$ cat src/rtl/frac_digit_sequencer.sv
// -----------------------------------------------------------------------------
// frac_digit_sequencer
//
// Converts an unsigned binary fraction 0.f (f = i_frac / 2^WIDTH_F) into NDIG
// BCD digits, one multiply-by-10 step per clock. The digits are buffered and
// then streamed out most significant (tenths) first over a valid/ready
// handshake. The full digit vector stays on o_digits until the next start.
//
// Optional feature (macro FRAC_ROUND_EN):
//   defined   - one extra guard-digit step plus a one-cycle ROUND state that
//               rounds half-up at digit NDIG-1, rippling BCD carries through
//               the buffer; a carry out of the tenths digit sets o_carry.
//   undefined - digits are truncated and o_carry is tied low.
//
// Ports
//   iCLK, iRST_N  clock (rising edge), asynchronous active-low reset
//   i_start       start request, only honoured in IDLE
//   i_frac        fraction operand, captured on an accepted start
//   o_busy        high from accepted start until the final digit transfer
//   o_dig_valid   streamed digit valid
//   i_dig_ready   sink ready; a transfer is o_dig_valid & i_dig_ready
//   o_dig         current BCD digit
//   o_dig_idx     index of o_dig, 0 = tenths
//   o_last        high with the digit at index NDIG-1
//   o_digits      all digits, digit 0 in the MSB nibble
//   o_done        one-cycle pulse after the final transfer
//   o_carry       rounding carried into the integer part
// -----------------------------------------------------------------------------
module frac_digit_sequencer #(
  parameter int WIDTH_F = 15,
  parameter int NDIG    = 7,
  parameter int IDXW    = 4
) (
  input  logic                iCLK,
  input  logic                iRST_N,
  input  logic                i_start,
  input  logic [WIDTH_F-1:0]  i_frac,
  output logic                o_busy,
  output logic                o_dig_valid,
  input  logic                i_dig_ready,
  output logic [3:0]          o_dig,
  output logic [IDXW-1:0]     o_dig_idx,
  output logic                o_last,
  output logic [4*NDIG-1:0]   o_digits,
  output logic                o_done,
  output logic                o_carry
);

  localparam logic [1:0] S_IDLE  = 2'd0;
  localparam logic [1:0] S_CONV  = 2'd1;
  localparam logic [1:0] S_EMIT  = 2'd2;
`ifdef FRAC_ROUND_EN
  localparam logic [1:0] S_ROUND = 2'd3;
  localparam int         NSTEP   = NDIG + 1;  // last step yields the guard digit
`else
  localparam int         NSTEP   = NDIG;
`endif

  // Step counter must reach NDIG (guard step), which o_dig_idx need not hold.
  localparam int              KW       = $clog2(NDIG + 2);
  localparam logic [KW-1:0]   K_LAST   = KW'(NSTEP - 1);
  localparam logic [IDXW-1:0] IDX_LAST = IDXW'(NDIG - 1);

  logic [1:0]         r_state;
  logic [WIDTH_F-1:0] r_frac;
  logic [KW-1:0]      r_k;
  logic [IDXW-1:0]    r_idx;
  logic               r_done;
  logic [3:0]         r_dig [NDIG];

  logic [WIDTH_F+3:0] w_z;
  logic [3:0]         w_zdig;
  logic [3:0]         w_dig;
  logic [4*NDIG-1:0]  w_digits;

  // One decimal step: the integer part of f*10 is the next digit, the
  // fractional part is the remainder carried to the following step.
  assign w_z    = {4'd0, r_frac} * (WIDTH_F + 4)'(10);
  assign w_zdig = w_z[WIDTH_F+3:WIDTH_F];

  // NOTE: every always_comb output gets a default before any conditional
  // assignment, otherwise unassigned paths infer latches.
  always_comb begin
    w_dig = 4'd0;
    for (int i = 0; i < NDIG; i++) begin
      if (r_idx == IDXW'(i)) w_dig = r_dig[i];
    end
  end

  always_comb begin
    w_digits = '0;
    for (int i = 0; i < NDIG; i++) begin
      w_digits[4*(NDIG-1-i) +: 4] = r_dig[i];
    end
  end

`ifdef FRAC_ROUND_EN
  logic [3:0] r_guard;
  logic       r_carry;
  logic [3:0] w_rnd [NDIG];
  logic       w_rnd_carry;

  // Buffer plus one at digit NDIG-1 with a full BCD ripple toward digit 0.
  always_comb begin
    w_rnd_carry = 1'b1;
    for (int i = NDIG - 1; i >= 0; i--) begin
      w_rnd[i] = r_dig[i];
      if (w_rnd_carry) begin
        if (r_dig[i] == 4'd9) begin
          w_rnd[i] = 4'd0;
        end else begin
          w_rnd[i]    = r_dig[i] + 4'd1;
          w_rnd_carry = 1'b0;
        end
      end
    end
  end

  assign o_carry = r_carry;
`else
  assign o_carry = 1'b0;
`endif

  // NOTE: state uses non-blocking assignments so every register samples the
  // pre-edge values; the digit buffer is small and must read zero after
  // reset, so it is reset along with the control state.
  always_ff @(posedge iCLK or negedge iRST_N) begin
    if (!iRST_N) begin
      r_state <= S_IDLE;
      r_frac  <= '0;
      r_k     <= '0;
      r_idx   <= '0;
      r_done  <= 1'b0;
      for (int i = 0; i < NDIG; i++) r_dig[i] <= 4'd0;
`ifdef FRAC_ROUND_EN
      r_guard <= 4'd0;
      r_carry <= 1'b0;
`endif
    end else begin
      r_done <= 1'b0;
      case (r_state)
        S_IDLE: begin
          if (i_start) begin
            r_frac  <= i_frac;
            r_k     <= '0;
            r_idx   <= '0;
            for (int i = 0; i < NDIG; i++) r_dig[i] <= 4'd0;
`ifdef FRAC_ROUND_EN
            r_carry <= 1'b0;
`endif
            r_state <= S_CONV;
          end
        end
        S_CONV: begin
          r_frac <= w_z[WIDTH_F-1:0];
          for (int i = 0; i < NDIG; i++) begin
            if (r_k == KW'(i)) r_dig[i] <= w_zdig;
          end
`ifdef FRAC_ROUND_EN
          if (r_k == KW'(NDIG)) r_guard <= w_zdig;
`endif
          r_k <= r_k + KW'(1);
          if (r_k == K_LAST) begin
`ifdef FRAC_ROUND_EN
            r_state <= S_ROUND;
`else
            r_state <= S_EMIT;
`endif
          end
        end
`ifdef FRAC_ROUND_EN
        S_ROUND: begin
          if (r_guard >= 4'd5) begin
            for (int i = 0; i < NDIG; i++) r_dig[i] <= w_rnd[i];
            r_carry <= w_rnd_carry;
          end
          r_state <= S_EMIT;
        end
`endif
        S_EMIT: begin
          if (i_dig_ready) begin
            if (r_idx == IDX_LAST) begin
              r_idx   <= '0;
              r_done  <= 1'b1;
              r_state <= S_IDLE;
            end else begin
              r_idx <= r_idx + IDXW'(1);
            end
          end
        end
        default: r_state <= S_IDLE;
      endcase
    end
  end

  assign o_busy      = (r_state != S_IDLE);
  assign o_dig_valid = (r_state == S_EMIT);
  assign o_dig       = w_dig;
  assign o_dig_idx   = r_idx;
  assign o_last      = (r_state == S_EMIT) && (r_idx == IDX_LAST);
  assign o_digits    = w_digits;
  assign o_done      = r_done;

endmodule

$ cat config.mk
export PLATFORM = asap7
export DESIGN_NAME = frac_digit_sequencer
export DESIGN_NICKNAME = d
export VERILOG_FILES = /design/src/rtl/frac_digit_sequencer.sv
export SDC_FILE = /design/constraint.sdc
export NUM_CORES = 1
export LEC_CHECK = 0
export BUFFER_PORTS_ARGS = -buffer_cell BUFx2_ASAP7_75t_R
export CORE_MARGIN = 1.2
export CORE_UTILIZATION = 60
export CORNER = WC
export CTS_BUF_LIST = BUFx2_ASAP7_75t_R
export DETAILED_ROUTE_END_ITERATION = 6
export HOLD_SLACK_MARGIN = 15.0
export PLACE_DENSITY = 0.88
export SETUP_SLACK_MARGIN = 5.0
export SYNTH_ARGS = -nofsm -noshare
export SYNTH_HDL_FRONTEND = slang
export SYNTH_SLANG_ARGS = --single-unit
$ cat constraint.sdc
# times in ps, capacitances in fF
create_clock -name iCLK -period 840 [get_ports iCLK]
set_clock_uncertainty 15 [all_clocks]
set_input_delay 168 -clock iCLK [delete_from_list [all_inputs] [get_ports iCLK]]
set_output_delay 168 -clock iCLK [all_outputs]
set_load 0.5 [all_outputs]
# After elaboration in Yosys (flattened, before gate mapping)
# Cells that the tools add are included.
# classes
n_addsub	2
n_mul	1
muxes	31
reduce_logical	17
n_eq_ne	24
# ops
cell	n
$mux W4	17
$pmux W28 S2	1
$pmux W15 S2	1
$mux W28	1
$eq A4 B3 Y1 const B	6
$reduce_and A3 Y1	8
$mul A15 B3 Y18 const B	1
$eq A4 B2 Y1 const B	4
$ne A2 B2 Y1 const B	8
$pmux W4 S2	2
$mux W15	1
$add A4 B1 Y4 const B	2
$eq A4 B1 Y1 const B	2
$logic_not A4 Y1	2
$mux W2	4
$pmux W2 S3	1
$reduce_bool A2 Y1	3
$ne A2 B1 Y1 const B	2
$reduce_and A4 Y1	1
$mux W1	3
$eq A2 B1 Y1 const B	1
$eq A2 B2 Y1 const B	1
$logic_not A2 Y1	1
$reduce_and A2 Y1	1
$logic_and A1 B1 Y1	1
# word_totals
out_inout_bits	41
wordCells	87
input_bits	19
regBits	54

# Longest topological paths before layout
# Gate-level depths: netlist (run 1).
# logic_depth
depth_word	8
depth_mapped	12
mapped_depth_nobuf	10

# Worst setup path before layout (run 1)
# OpenSTA, ideal clock, no wires.
# synth_timing
path_type	reg-to-reg
start	register r_frac[6]
end	register r_dig (netlist bit o_digits[16])
synth_period_minus_slack_ps	675.7
n_path_buf	2
required_time_ps	792.0
setup_time_ps	33.0
arrival_ps	627.7
path_slack_ps	164.3
path_stages_with_launch	13
path_cell_list	DFFASRHQNx1 BUFx6f NOR2x2 FAx1 INVx1 AO32x1 AOI21x1 AND3x2 OA21x2 OAI21x1 XNOR2x1 AO32x1 BUFx3
# synth_between
elab_chain_len	3
# synth_lines
element	line	rtl
start, declared	65	logic [WIDTH_F-1:0] r_frac;
start signal, assigned	144	r_frac <= i_frac;
start signal, assigned	155	r_frac <= w_z[WIDTH_F-1:0];
$mul A15 B3 Y18	78	assign w_z = {4'd0, r_frac} * (WIDTH_F + 4)'(10);
$mux W4	157	if (r_k == KW'(i)) r_dig[i] <= w_zdig;
$pmux W28 S2	141	case (r_state)
end signal, assigned by index	157	
end, declared	69	logic [3:0] r_dig [NDIG];
# Every way passes these cells. The select of a mux whose other input is x is not followed.
# A chain may end at the register's enable or synchronous reset.

# Final worst setup path (run 1)
# layout_timing
start	register r_idx[0] (netlist: o_dig_idx[0])
end	output o_dig[0]
# layout_between
elab_chain_len	8
word_cells_on_any_way	14
classes_between	eq/ne: 6; mux: 7; reduce/logical: 1
# layout_lines
element	line	rtl
start, declared	67	logic [IDXW-1:0] r_idx;
start signal, assigned	187	r_idx <= r_idx + IDXW'(1);
$logic_not A4 Y1	86	if (r_idx == IDXW'(i)) w_dig = r_dig[i];
$mux W4 (6 in a row)	86	
$mux W4 *	86	
end, declared	41	output logic [3:0] o_dig,
# Every way passes the cells marked *; elsewhere a longest branch is shown, timed or not.

==> qor.yml, run 1 <==
cells_and_area:
  finalNetCount: 600
  syn_to_final_growth_pct: 10.13
  drive_gt1_share_pct: 31.43
  antenna_cells: 0
global_routing:
  grt_max_degree: 32
  grt_pass1_wl_um: 2129
  track_usage_pct: 9.919
  grt_pass1_vias: 4437
  globalRouteOverflowTotal: 0
clock_network:
  clockRootBuffer: "BUFx2"
  clock-sinks: 54
  cts_max_path_buffers: 2
  clkTransAtPathRegs_ps: 81
  holdBufCountCts: 0
  clk_latency_ps: 92
  cts_buffers: 5
  cts_tree: "done"
  cts-htree-levels: 2
  cts.repair.resized: 0
  cts_post_setup_buffers_inserted: 0
status:
  status: "finished clean"
setup_path:
  cp-start-kind: "register"
  r2r-end: "o_digits[9]"
  rr_startpoint: "r_frac[12]"
  critical_path_class: "reg2out"
  cpLargestDelayFamily: "flip-flops"
  cpPeakStageDelay_ps: 178
  end_kind: "output port"
  cp.buffers_inverters: 2
  crit_chain: "INVx1, AO21x1, OA33x2, OA211x2, NAND2x1, BUFx2"
  regToRegSetupSlack_ps: 156
  critPathRequiredTime_ps: 657
  cp_slowest_cell: "DFFASRHQNx1"
  worstRegToRegCells: 8
  crit_path_max_fanout: 16
  cp_data_arrival_time_ps: 572
sta:
  fin_crit_ps: 754.7
  drv_slew: 0
  max_freq_mhz: 1325
  fin_tns_setup_ps: 0
  timing.final.crit_share_pct: 89.84
  worst_pin_slew_ps: 227.1
  rsz0062_at_grt: "false"
  max_slew_margin_pct: 29.03
  setup_viol: 0
  hold_viol: 0
  fin_ws_ps: 85.30
synth:
  synth-seq-cells: 54
  synth_top_flop_cell: "DFFASRHQNx1"
  yosys.cell_types.count: 47
  postSynthAreaPerCell_um2: 0.1270
  synth_top_cell_by_area: "DFFASRHQNx1"
  yosys-top-cells-count: "68 x INVx1, 54 x DFFASRHQNx1, 47 x AO21x1"
  synth_top_area_share_pct: 32.62
  yosys_warnings: 1
  synth_most_common_cell: "INVx1"
  synthCells: 494
  syn-cell-area_um2: 62.75
  seq_area_frac_synth_pct: 32.62
  async_flop_share_pct: 100.0
  synth_area_leaders: "DFFASRHQNx1 33%, AO21x1 6.6%, XNOR2x2 5.4%"
place:
  pre_cts_ws_ps: 174.9
  routabilityCongestion: 0.6228
  hpwl_um: 1026
  numPortBuffers: 58
detailed_routing:
  drt_iter0_markers: 136
  vias_per_cell: 7.314
  remaining_drc_errors: 0
  firstDrtPassIters: 4
  vias: 4776
  post_drt_wl_per_cell_um: 1.994
  ant_nets: 0
  drt_wl_total_um: 1302
hold_path:
  worstHoldPathType: "in2async"
floorplan:
  die_x_um: 12.63
  rows: 37
  dieHeight_um: 12.63
  start_util_pct: 61.87
  io_pins: 60
  core_area_um2: 101.4
  die_area_um2: 159.4
power_and_ir_drop:
  irDropWorstVdd_v: 0.002946
  p_per_area_nw_per_um2: 7938
  p_leak_nw: 663.2
run:
  maxCapViolCount: 0
-- how the worst max path moves through the flow --
stage	from	endpoint	slack, ps	cells after the start
floorplan	r_frac[6]	o_digits[16]	164	12
global placement	r_frac[6]	o_digits[9]	197	9
detailed placement	r_frac[12]	o_digits[13]	175	8
CTS	o_dig_idx[0]	o_dig[0]	88	6
global route	o_dig_idx[0]	o_dig[0]	68	6
finish	o_dig_idx[0]	o_dig[0]	85	6
-- stage by stage --
| stage | cell area (um^2) | hold slack [ps] | instances | total power [mW] | util [%] |
|---|---|---|---|---|---|
| floorplan | 65.07 | 87.58 | 547 | 0.4800 | - |
| global placement | 68.48 | 95.80 | 645 | 0.5126 | 67.52 |
| detailed placement | 68.48 | 94.89 | 645 | 0.5192 | 67.52 |
| CTS | 69.11 | 77.17 | 653 | 0.5458 | 68.14 |
| global route | 69.11 | 71.87 | 653 | 0.5707 | 68.14 |
| finish | 69.11 | 74.22 | 653 | 0.5486 | 68.14 |
-- area by class of cell --
type	instances	area, um^2
tie cells	55	2.406
fillers	526	32.31
inverters	71	3.164
multi-input cells	328	35.69
well taps	74	2.158
flip-flops and latches	54	20.47
clock buffers	5	0.3645
repair buffers	63	4.593
clock inverters	3	0.2624
-- layer usage --
layer	vias to the layer above	GRT usage, %	wire [um]
M6	0	0	0
M1	1760	-	-
M4	51	2.137	143
M5	0	1.669	29
M3	370	21.82	698
M7	-	0	0
M2	2595	22.20	431
-- registers in the layout, summed over array words and instances (netlist names) --
register,count
o_digits,28
o_done,1
r_frac,15
r_state,2
o_dig_idx,4
r_k,4
-- cells in the final DEF, fill, tap and decap left out, types with 11 or more instances in the layout --
| cell type | n |
|---|---|
| INVx1 | 68 |
| BUFx2 | 68 |
| DFFASRHQNx1 | 54 |
| TIEHIx1 | 54 |
| AO21x1 | 47 |
| NOR2x1 | 32 |
| AND3x1 | 25 |
| NAND2x1 | 24 |
| OA21x2 | 21 |
| XNOR2x2 | 21 |
| OR3x1 | 19 |
| AND2x2 | 16 |
| AOI21x1 | 16 |
| OR2x2 | 15 |
| AO22x1 | 11 |
-- kinds of logic (layout without fill, tap and decap cells) --
family	after synthesis	count (layout)	synth area share, %
buf+inv	110	142	10.36
other cells	2	55	0.1394
fa+ha+maj	7	7	1.812
xor+xnor	29	29	7.505
flops	54	54	32.62
simple gates	149	149	21.70
compound gates	143	143	25.86
-- power by group --
| group | total (mW) | switching (mW) | leakage [nW] | internal [mW] |
|---|---|---|---|---|
| Sequential | 0.137 | 0.0467 | 118 | 0.0899 |
| Clock | 0.0271 | 0.0205 | 8.96 | 0.00663 |
| Combinational | 0.385 | 0.186 | 536 | 0.198 |
| Total | 0.549 | 0.253 | 663 | 0.295 |
Note: power is estimated with default switching activity, not from simulation.
==> run 2, diff against run 1 <==
--- a/config.mk
+++ b/config.mk
@@ -6,7 +6,6 @@
 export NUM_CORES = 1
 export LEC_CHECK = 0
 export BUFFER_PORTS_ARGS = -buffer_cell BUFx2_ASAP7_75t_R
-export CORE_MARGIN = 1.2
 export CORE_UTILIZATION = 60
 export CORNER = WC
 export CTS_BUF_LIST = BUFx2_ASAP7_75t_R
==> run 2 against run 1 <==
Compared with the run above: cell area is 0.19% higher; register-to-register slack worse by 12 ps; combinational power is 1% higher; power is 0.34% lower; clock power is 7% lower; wire length is 0.54% higher; critical path type unchanged; highest routed layer unchanged.
==> qor.yml, run 2 (same netlist as run 1, synthesis figures left out) <==
global_routing:
  track_usage_pct: 10.76  # was 9.919%
  globalRouteOverflowTotal: 0  # unchanged
  grt_max_degree: 37  # was 32
  grt_pass1_vias: 4435  # was 4437
  grt_pass1_wl_um: 2119  # was 2129 um
setup_path:
  crit_start: "o_dig_idx[0]"  # unchanged
  cp_slowest_cell: "DFFASRHQNx1"  # unchanged
  critical_path_class: "reg2out"  # unchanged
  rr_startpoint: "r_frac[10]"  # was r_frac[12]
  r2r-end: "o_digits[2]"  # was o_digits[9]
  critPathRequiredTime_ps: 657  # about the same
  crit_path_max_fanout: 16  # unchanged
  cpLargestDelayFamily: "flip-flops"  # unchanged
  crit_chain: "INVx1, AO21x1, OA33x2, OA211x2, NAND2x1, BUFx2"  # unchanged
  worstRegToRegCells: 10  # was 8
  end_kind: "output port"  # unchanged
  cp.buffers_inverters: 2  # unchanged
  cpPeakStageDelay_ps: 180  # was 178 ps
  cp_data_arrival_time_ps: 577  # was 572 ps
  cp-start-kind: "register"  # unchanged
  regToRegSetupSlack_ps: 144  # was 156 ps
clock_network:
  cts.repair.resized: 0  # unchanged
  clockRootBuffer: "BUFx2"  # unchanged
  clkTransAtPathRegs_ps: 78  # was 81 ps
  clk_latency_ps: 93  # was 92 ps
  clock-sinks: 54  # unchanged
  cts-htree-levels: 2  # unchanged
  cts_post_setup_buffers_inserted: 0  # unchanged
  holdBufCountCts: 0  # unchanged
  cts_tree: "done"  # unchanged
  cts_max_path_buffers: 2  # unchanged
  cts_buffers: 5  # unchanged
cells_and_area:
  layout_commonest_cell: "BUFx2"
  fillers: 524  # was 526
  drive_gt1_share_pct: 31.67  # was 31.43%
  syn_to_final_growth_pct: 10.34  # was 10.13%
  final_area_um2: 69.24  # was 69.11 um^2
  antenna_cells: 0  # unchanged
  largest_reg_flops: 28  # unchanged
  final_cell_mix: "71 x BUFx2, 68 x INVx1, 54 x DFFASRHQNx1, 54 x TIEHIx1, 47 x AO21x1"  # was 68 x INVx1, 68 x BUFx2, 54 x DFFASRHQNx1, 54 x TIEHIx1, 47 x AO21x1
  finalNetCount: 603  # was 600
detailed_routing:
  wl_m4_um: 174  # was 143 um
  remaining_drc_errors: 0  # unchanged
  drt_wl_total_um: 1309  # was 1302 um
  vias: 4770  # was 4776
  ant_nets: 0  # unchanged
  post_drt_wl_per_cell_um: 1.998  # was 1.994 um
  m2Wirelength_um: 424  # was 431 um
  drt_iter0_markers: 140  # was 136
  firstDrtPassIters: 4  # unchanged
  m3WireLength_um: 670  # was 698 um
  vias_per_cell: 7.282  # was 7.314
place:
  placed_cell_area_um2: 68.70  # was 68.48 um^2
  hpwl_um: 1000  # was 1026 um
  routabilityCongestion: 0.6307  # was 0.6228
  numPortBuffers: 58  # unchanged
sta:
  drv_slew: 0  # unchanged
  hold_viol: 0  # unchanged
  rsz0062_at_grt: "false"  # unchanged
  fin_tns_setup_ps: 0  # unchanged
  timing.final.crit_share_pct: 90.51  # was 89.84%
  setup_viol: 0  # unchanged
  max_slew_margin_pct: 23.29  # was 29.03%
  max_freq_mhz: 1315  # was 1325 MHz
  fin_crit_ps: 760.3  # was 754.7 ps
  worst_pin_slew_ps: 245.5  # was 227.1 ps
run:
  maxCapViolCount: 0  # unchanged
floorplan:
  start_util_pct: 61.87  # unchanged
  rows: 37  # unchanged
  die_x_um: 12.23  # was 12.63 um
  dieHeight_um: 12.23  # was 12.63 um
  die_area_um2: 149.5  # was 159.4 um^2
  io_pins: 60  # unchanged
  core_area_um2: 101.4  # unchanged
hold_path:
  worstHoldPathType: "in2reg"  # was in2async
  holdPathEnd: "r_frac[0]"
  whs_path_depth: 2
  min_from: "i_frac[0]"
power_and_ir_drop:
  p_per_area_nw_per_um2: 7896  # was 7938 nW/um^2
  irDropWorstVdd_v: 0.002959  # was 0.002946 V
  p_leak_nw: 664.7  # was 663.2 nW
status:
  status: "finished clean"  # unchanged
[run 2: cell types whose count changed in the layout (fill, tap and decap cells not counted)]
cell	before	now
INVx5	2	0
INVx4	0	2
INVx2	3	2
BUFx2	68	71
[run 2: how the worst max path moves through the flow]
stage / end / slack, ps / cells after the start
3_3_place_gp: o_digits[2] / 181 / 10
2_1_floorplan: o_digits[16] / 164 / 12
4_1_cts: o_dig[0] / 88 / 6
5_1_grt: o_dig[0] / 64 / 6
3_5_place_dp: o_digits[2] / 167 / 10
6_report: o_dig[0] / 80 / 6
[run 2: report_power, final]
part / switching (mW) / leakage, nW / internal (mW)
clock network: 0.0194 / 7.54 / 0.00592
logic: 0.189 / 539 / 0.199
registers: 0.0428 / 118 / 0.0899
total: 0.251 / 665 / 0.295
[run 2: metal layers]
metal  GRT usage, %  share of wire [%]  up-vias
M1                -                  -     1763
M2            24.14                 32     2571
M3            22.81                 51      381
M4            2.887                 13       55
M5            2.488                3.1        0
M6                0                  0        0
M7                0                  0        -
[run 2: final cells by class]
type,instances,area [um^2],area share (%)
Tie cell,55,2.406,3.474
Sequential cell,54,20.47,29.56
Tap cell,74,2.158,3.116
Clock inverter,2,0.1750,0.2527
Clock buffer,5,0.3645,0.5264
Timing Repair Buffer,66,4.811,6.949
Multi-Input combinational cell,328,35.69,51.55
Inverter,71,3.164,4.569
[run 2: metrics by stage]
stage	setup slack, ps	std cells	util (%)	hold slack (ps)	power [mW]
final	79.67	655	68.27	78.16	0.5467
after global routing	63.56	655	68.27	71.46	0.5684
after CTS	88.14	655	68.27	78.64	0.5436
after detailed placement	166.6	648	67.74	93.23	0.5192
after global placement	181.3	648	67.74	94.78	0.5123
after floorplan	164.3	547	-	87.58	0.4800
[run 2: worst register-to-register path: stages, from the launching register on]
cell         delay [ps]
DFFASRHQNx1         161
NOR2x1               65
FAx1                131
BUFx2                68
NOR2x1               24
AOI211x1             37
NOR2x1               28
AND3x1               40
AO21x1               25
OR3x2                39
OA21x2               39
==> run 3, diff against run 2 <==
--- a/config.mk
+++ b/config.mk
@@ -12,6 +12,7 @@
 export DETAILED_ROUTE_END_ITERATION = 6
 export HOLD_SLACK_MARGIN = 15.0
 export PLACE_DENSITY = 0.88
+export REMOVE_ABC_BUFFERS = 1
 export SETUP_SLACK_MARGIN = 5.0
 export SYNTH_ARGS = -nofsm -noshare
 export SYNTH_HDL_FRONTEND = slang
==> run 3 against run 2 <==
Compared with the run above: core utilization increased by 0.11 points; largest power group unchanged; critical endpoint unchanged; sequential share of layout area barely moved; die area stayed put; clock power rose by 12%.
==> qor.yml, run 3 (same netlist as run 1, synthesis figures left out) <==
status:
  status: "finished clean"  # unchanged
setup_path:
  cp-start-kind: "register"  # unchanged
  cp_data_arrival_time_ps: 556  # was 577 ps
  r2r-end: "o_digits[9]"  # was o_digits[2]
  regToRegSetupSlack_ps: 154  # was 144 ps
  crit_start: "o_dig_idx[0]"  # unchanged
  cp_slowest_cell: "DFFASRHQNx1"  # unchanged
  path_depth: 6  # unchanged
  critical_path_class: "reg2out"  # unchanged
  crit_chain: "NAND2x1, NOR2x1, INVx1, OA211x2, NAND2x1, BUFx2"  # was INVx1, AO21x1, OA33x2, OA211x2, NAND2x1, BUFx2
  cpPeakStageDelay_ps: 186  # was 180 ps
  cpLargestDelayFamily: "flip-flops"  # unchanged
  cp.buffers_inverters: 2  # unchanged
  worstRegToRegCells: 9  # was 10
  end_kind: "output port"  # unchanged
  critPathRequiredTime_ps: 657  # about the same
  rr_startpoint: "r_frac[6]"  # was r_frac[10]
  crit_end: "o_dig[0]"  # unchanged
  crit_path_max_fanout: 16  # unchanged
  crit_path_frequent_cell: "NAND2x1"
place:
  routabilityCongestion: 0.5565  # was 0.6307
  numPortBuffers: 58  # unchanged
  hpwl_um: 1038  # was 1000 um
clock_network:
  clkTransAtPathRegs_ps: 85  # was 78 ps
  clk_latency_ps: 95  # was 93 ps
  cts-htree-levels: 2  # unchanged
  cts_buffers: 5  # unchanged
  cts_tree: "done"  # unchanged
  clock-sinks: 54  # unchanged
  cts.repair.resized: 0  # unchanged
  cts_max_path_buffers: 2  # unchanged
  clockRootBuffer: "BUFx2"  # unchanged
  holdBufCountCts: 0  # unchanged
  cts_post_setup_buffers_inserted: 0  # unchanged
power_and_ir_drop:
  irDropWorstVdd_v: 0.002728  # was 0.002959 V
  p_leak_nw: 664.1  # was 664.7 nW
  p_per_area_nw_per_um2: 7958  # was 7896 nW/um^2
global_routing:
  grt_pass1_vias: 4430  # was 4435
  grt.m2_usage_pct: 23.90  # was 24.14%
  grt_pass1_wl_um: 2146  # was 2119 um
  grt_use_m3_pct: 24.72  # was 22.81%
  track_usage_pct: 11.02  # was 10.76%
  grt_max_degree: 30  # was 37
  globalRouteOverflowTotal: 0  # unchanged
  busiest_layer: "M3"  # was M2
  use_m4_pct: 2.459  # was 2.887%
floorplan:
  start_util_pct: 61.87  # unchanged
  io_pins: 60  # unchanged
  die_area_um2: 149.5  # unchanged
  core_area_um2: 101.4  # unchanged
  dieHeight_um: 12.23  # unchanged
  die_x_um: 12.23  # unchanged
  rows: 37  # unchanged
run:
  maxCapViolCount: 0  # unchanged
hold_path:
  worstHoldPathType: "in2reg"  # unchanged
  whs_path_depth: 2  # unchanged
  min_from: "i_frac[0]"  # unchanged
sta:
  holdWs_ps: 74.24  # was 78.16 ps
  timing.final.crit_share_pct: 88.00  # was 90.51%
  hold_viol: 0  # unchanged
  max_slew_margin_pct: 29.28  # was 23.29%
  fin_crit_ps: 739.2  # was 760.3 ps
  drv_slew: 0  # unchanged
  worst_pin_slew_ps: 226.3  # was 245.5 ps
  setup_viol: 0  # unchanged
  max_freq_mhz: 1353  # was 1315 MHz
  fin_tns_setup_ps: 0  # unchanged
  rsz0062_at_grt: "false"  # unchanged
detailed_routing:
  vias_per_cell: 7.260  # was 7.282
  post_drt_wl_per_cell_um: 2.066  # was 1.998 um
  firstDrtPassIters: 4  # unchanged
  ant_nets: 0  # unchanged
  vias: 4741  # was 4770
  remaining_drc_errors: 0  # unchanged
  drt_wl_total_um: 1349  # was 1309 um
  drt_iter0_markers: 75  # was 140
cells_and_area:
  final_cell_mix: "68 x INVx1, 68 x BUFx2, 54 x DFFASRHQNx1, 54 x TIEHIx1, 47 x AO21x1"  # was 71 x BUFx2, 68 x INVx1, 54 x DFFASRHQNx1, 54 x TIEHIx1, 47 x AO21x1
  finalNetCount: 600  # was 603
  syn_to_final_growth_pct: 10.53  # was 10.34%
  utilization_pct: 68.39  # was 68.27%
  drive_gt1_share_pct: 31.43  # was 31.67%
  antenna_cells: 0  # unchanged
  largest_reg_flops: 28  # unchanged
[run 3: cell count changes in the layout (fill, tap and decap cells not counted)]
cell / delta
BUFx2: -3
CKINVDCx6p67: +1
INVx3: +1
INVx4: -1
[run 3: layout make-up]
class | instances | area, um^2
tap | 74 | 2.158
fill | 513 | 32.06
tie | 55 | 2.406
clock buffer | 5 | 0.3645
timing repair buffer | 63 | 4.593
inverter | 71 | 3.164
sequential | 54 | 20.47
multi-input combinational | 328 | 35.69
clock inverter | 3 | 0.5103
[run 3: routing by layer]
layer / routed length, um / share of wire, %
M2: 412 / 31
M7: 0 / 0
M5: 33 / 2.4
M4: 181 / 13
M3: 722 / 54
M6: 0 / 0
[run 3: worst min path at each step]
stage	end	slack (ps)
after floorplan	o_digits[0]	89
after global placement	o_digits[4]	93
after detailed placement	o_digits[16]	92
after CTS	r_frac[0]	74
after global routing	r_frac[0]	69
final	r_frac[0]	74
[run 3: stage by stage]
stage	instance area [um^2]	total power [mW]	setup slack (ps)	cells
2_1_floorplan	61.73	0.4505	128.1	508
3_3_place_gp	68.48	0.5109	197.8	645
3_5_place_dp	68.48	0.5198	177.1	645
4_1_cts	69.36	0.5479	116.9	653
5_1_grt	69.36	0.5708	83.69	653
6_report	69.36	0.5519	100.8	653
[run 3: where the power goes]
| part | leakage [nW] | total (mW) | internal, mW | switching (mW) |
|---|---|---|---|---|
| registers | 118 | 0.139 | 0.0899 | 0.0491 |
| clock network | 9.55 | 0.0283 | 0.00695 | 0.0214 |
| logic | 537 | 0.384 | 0.199 | 0.185 |
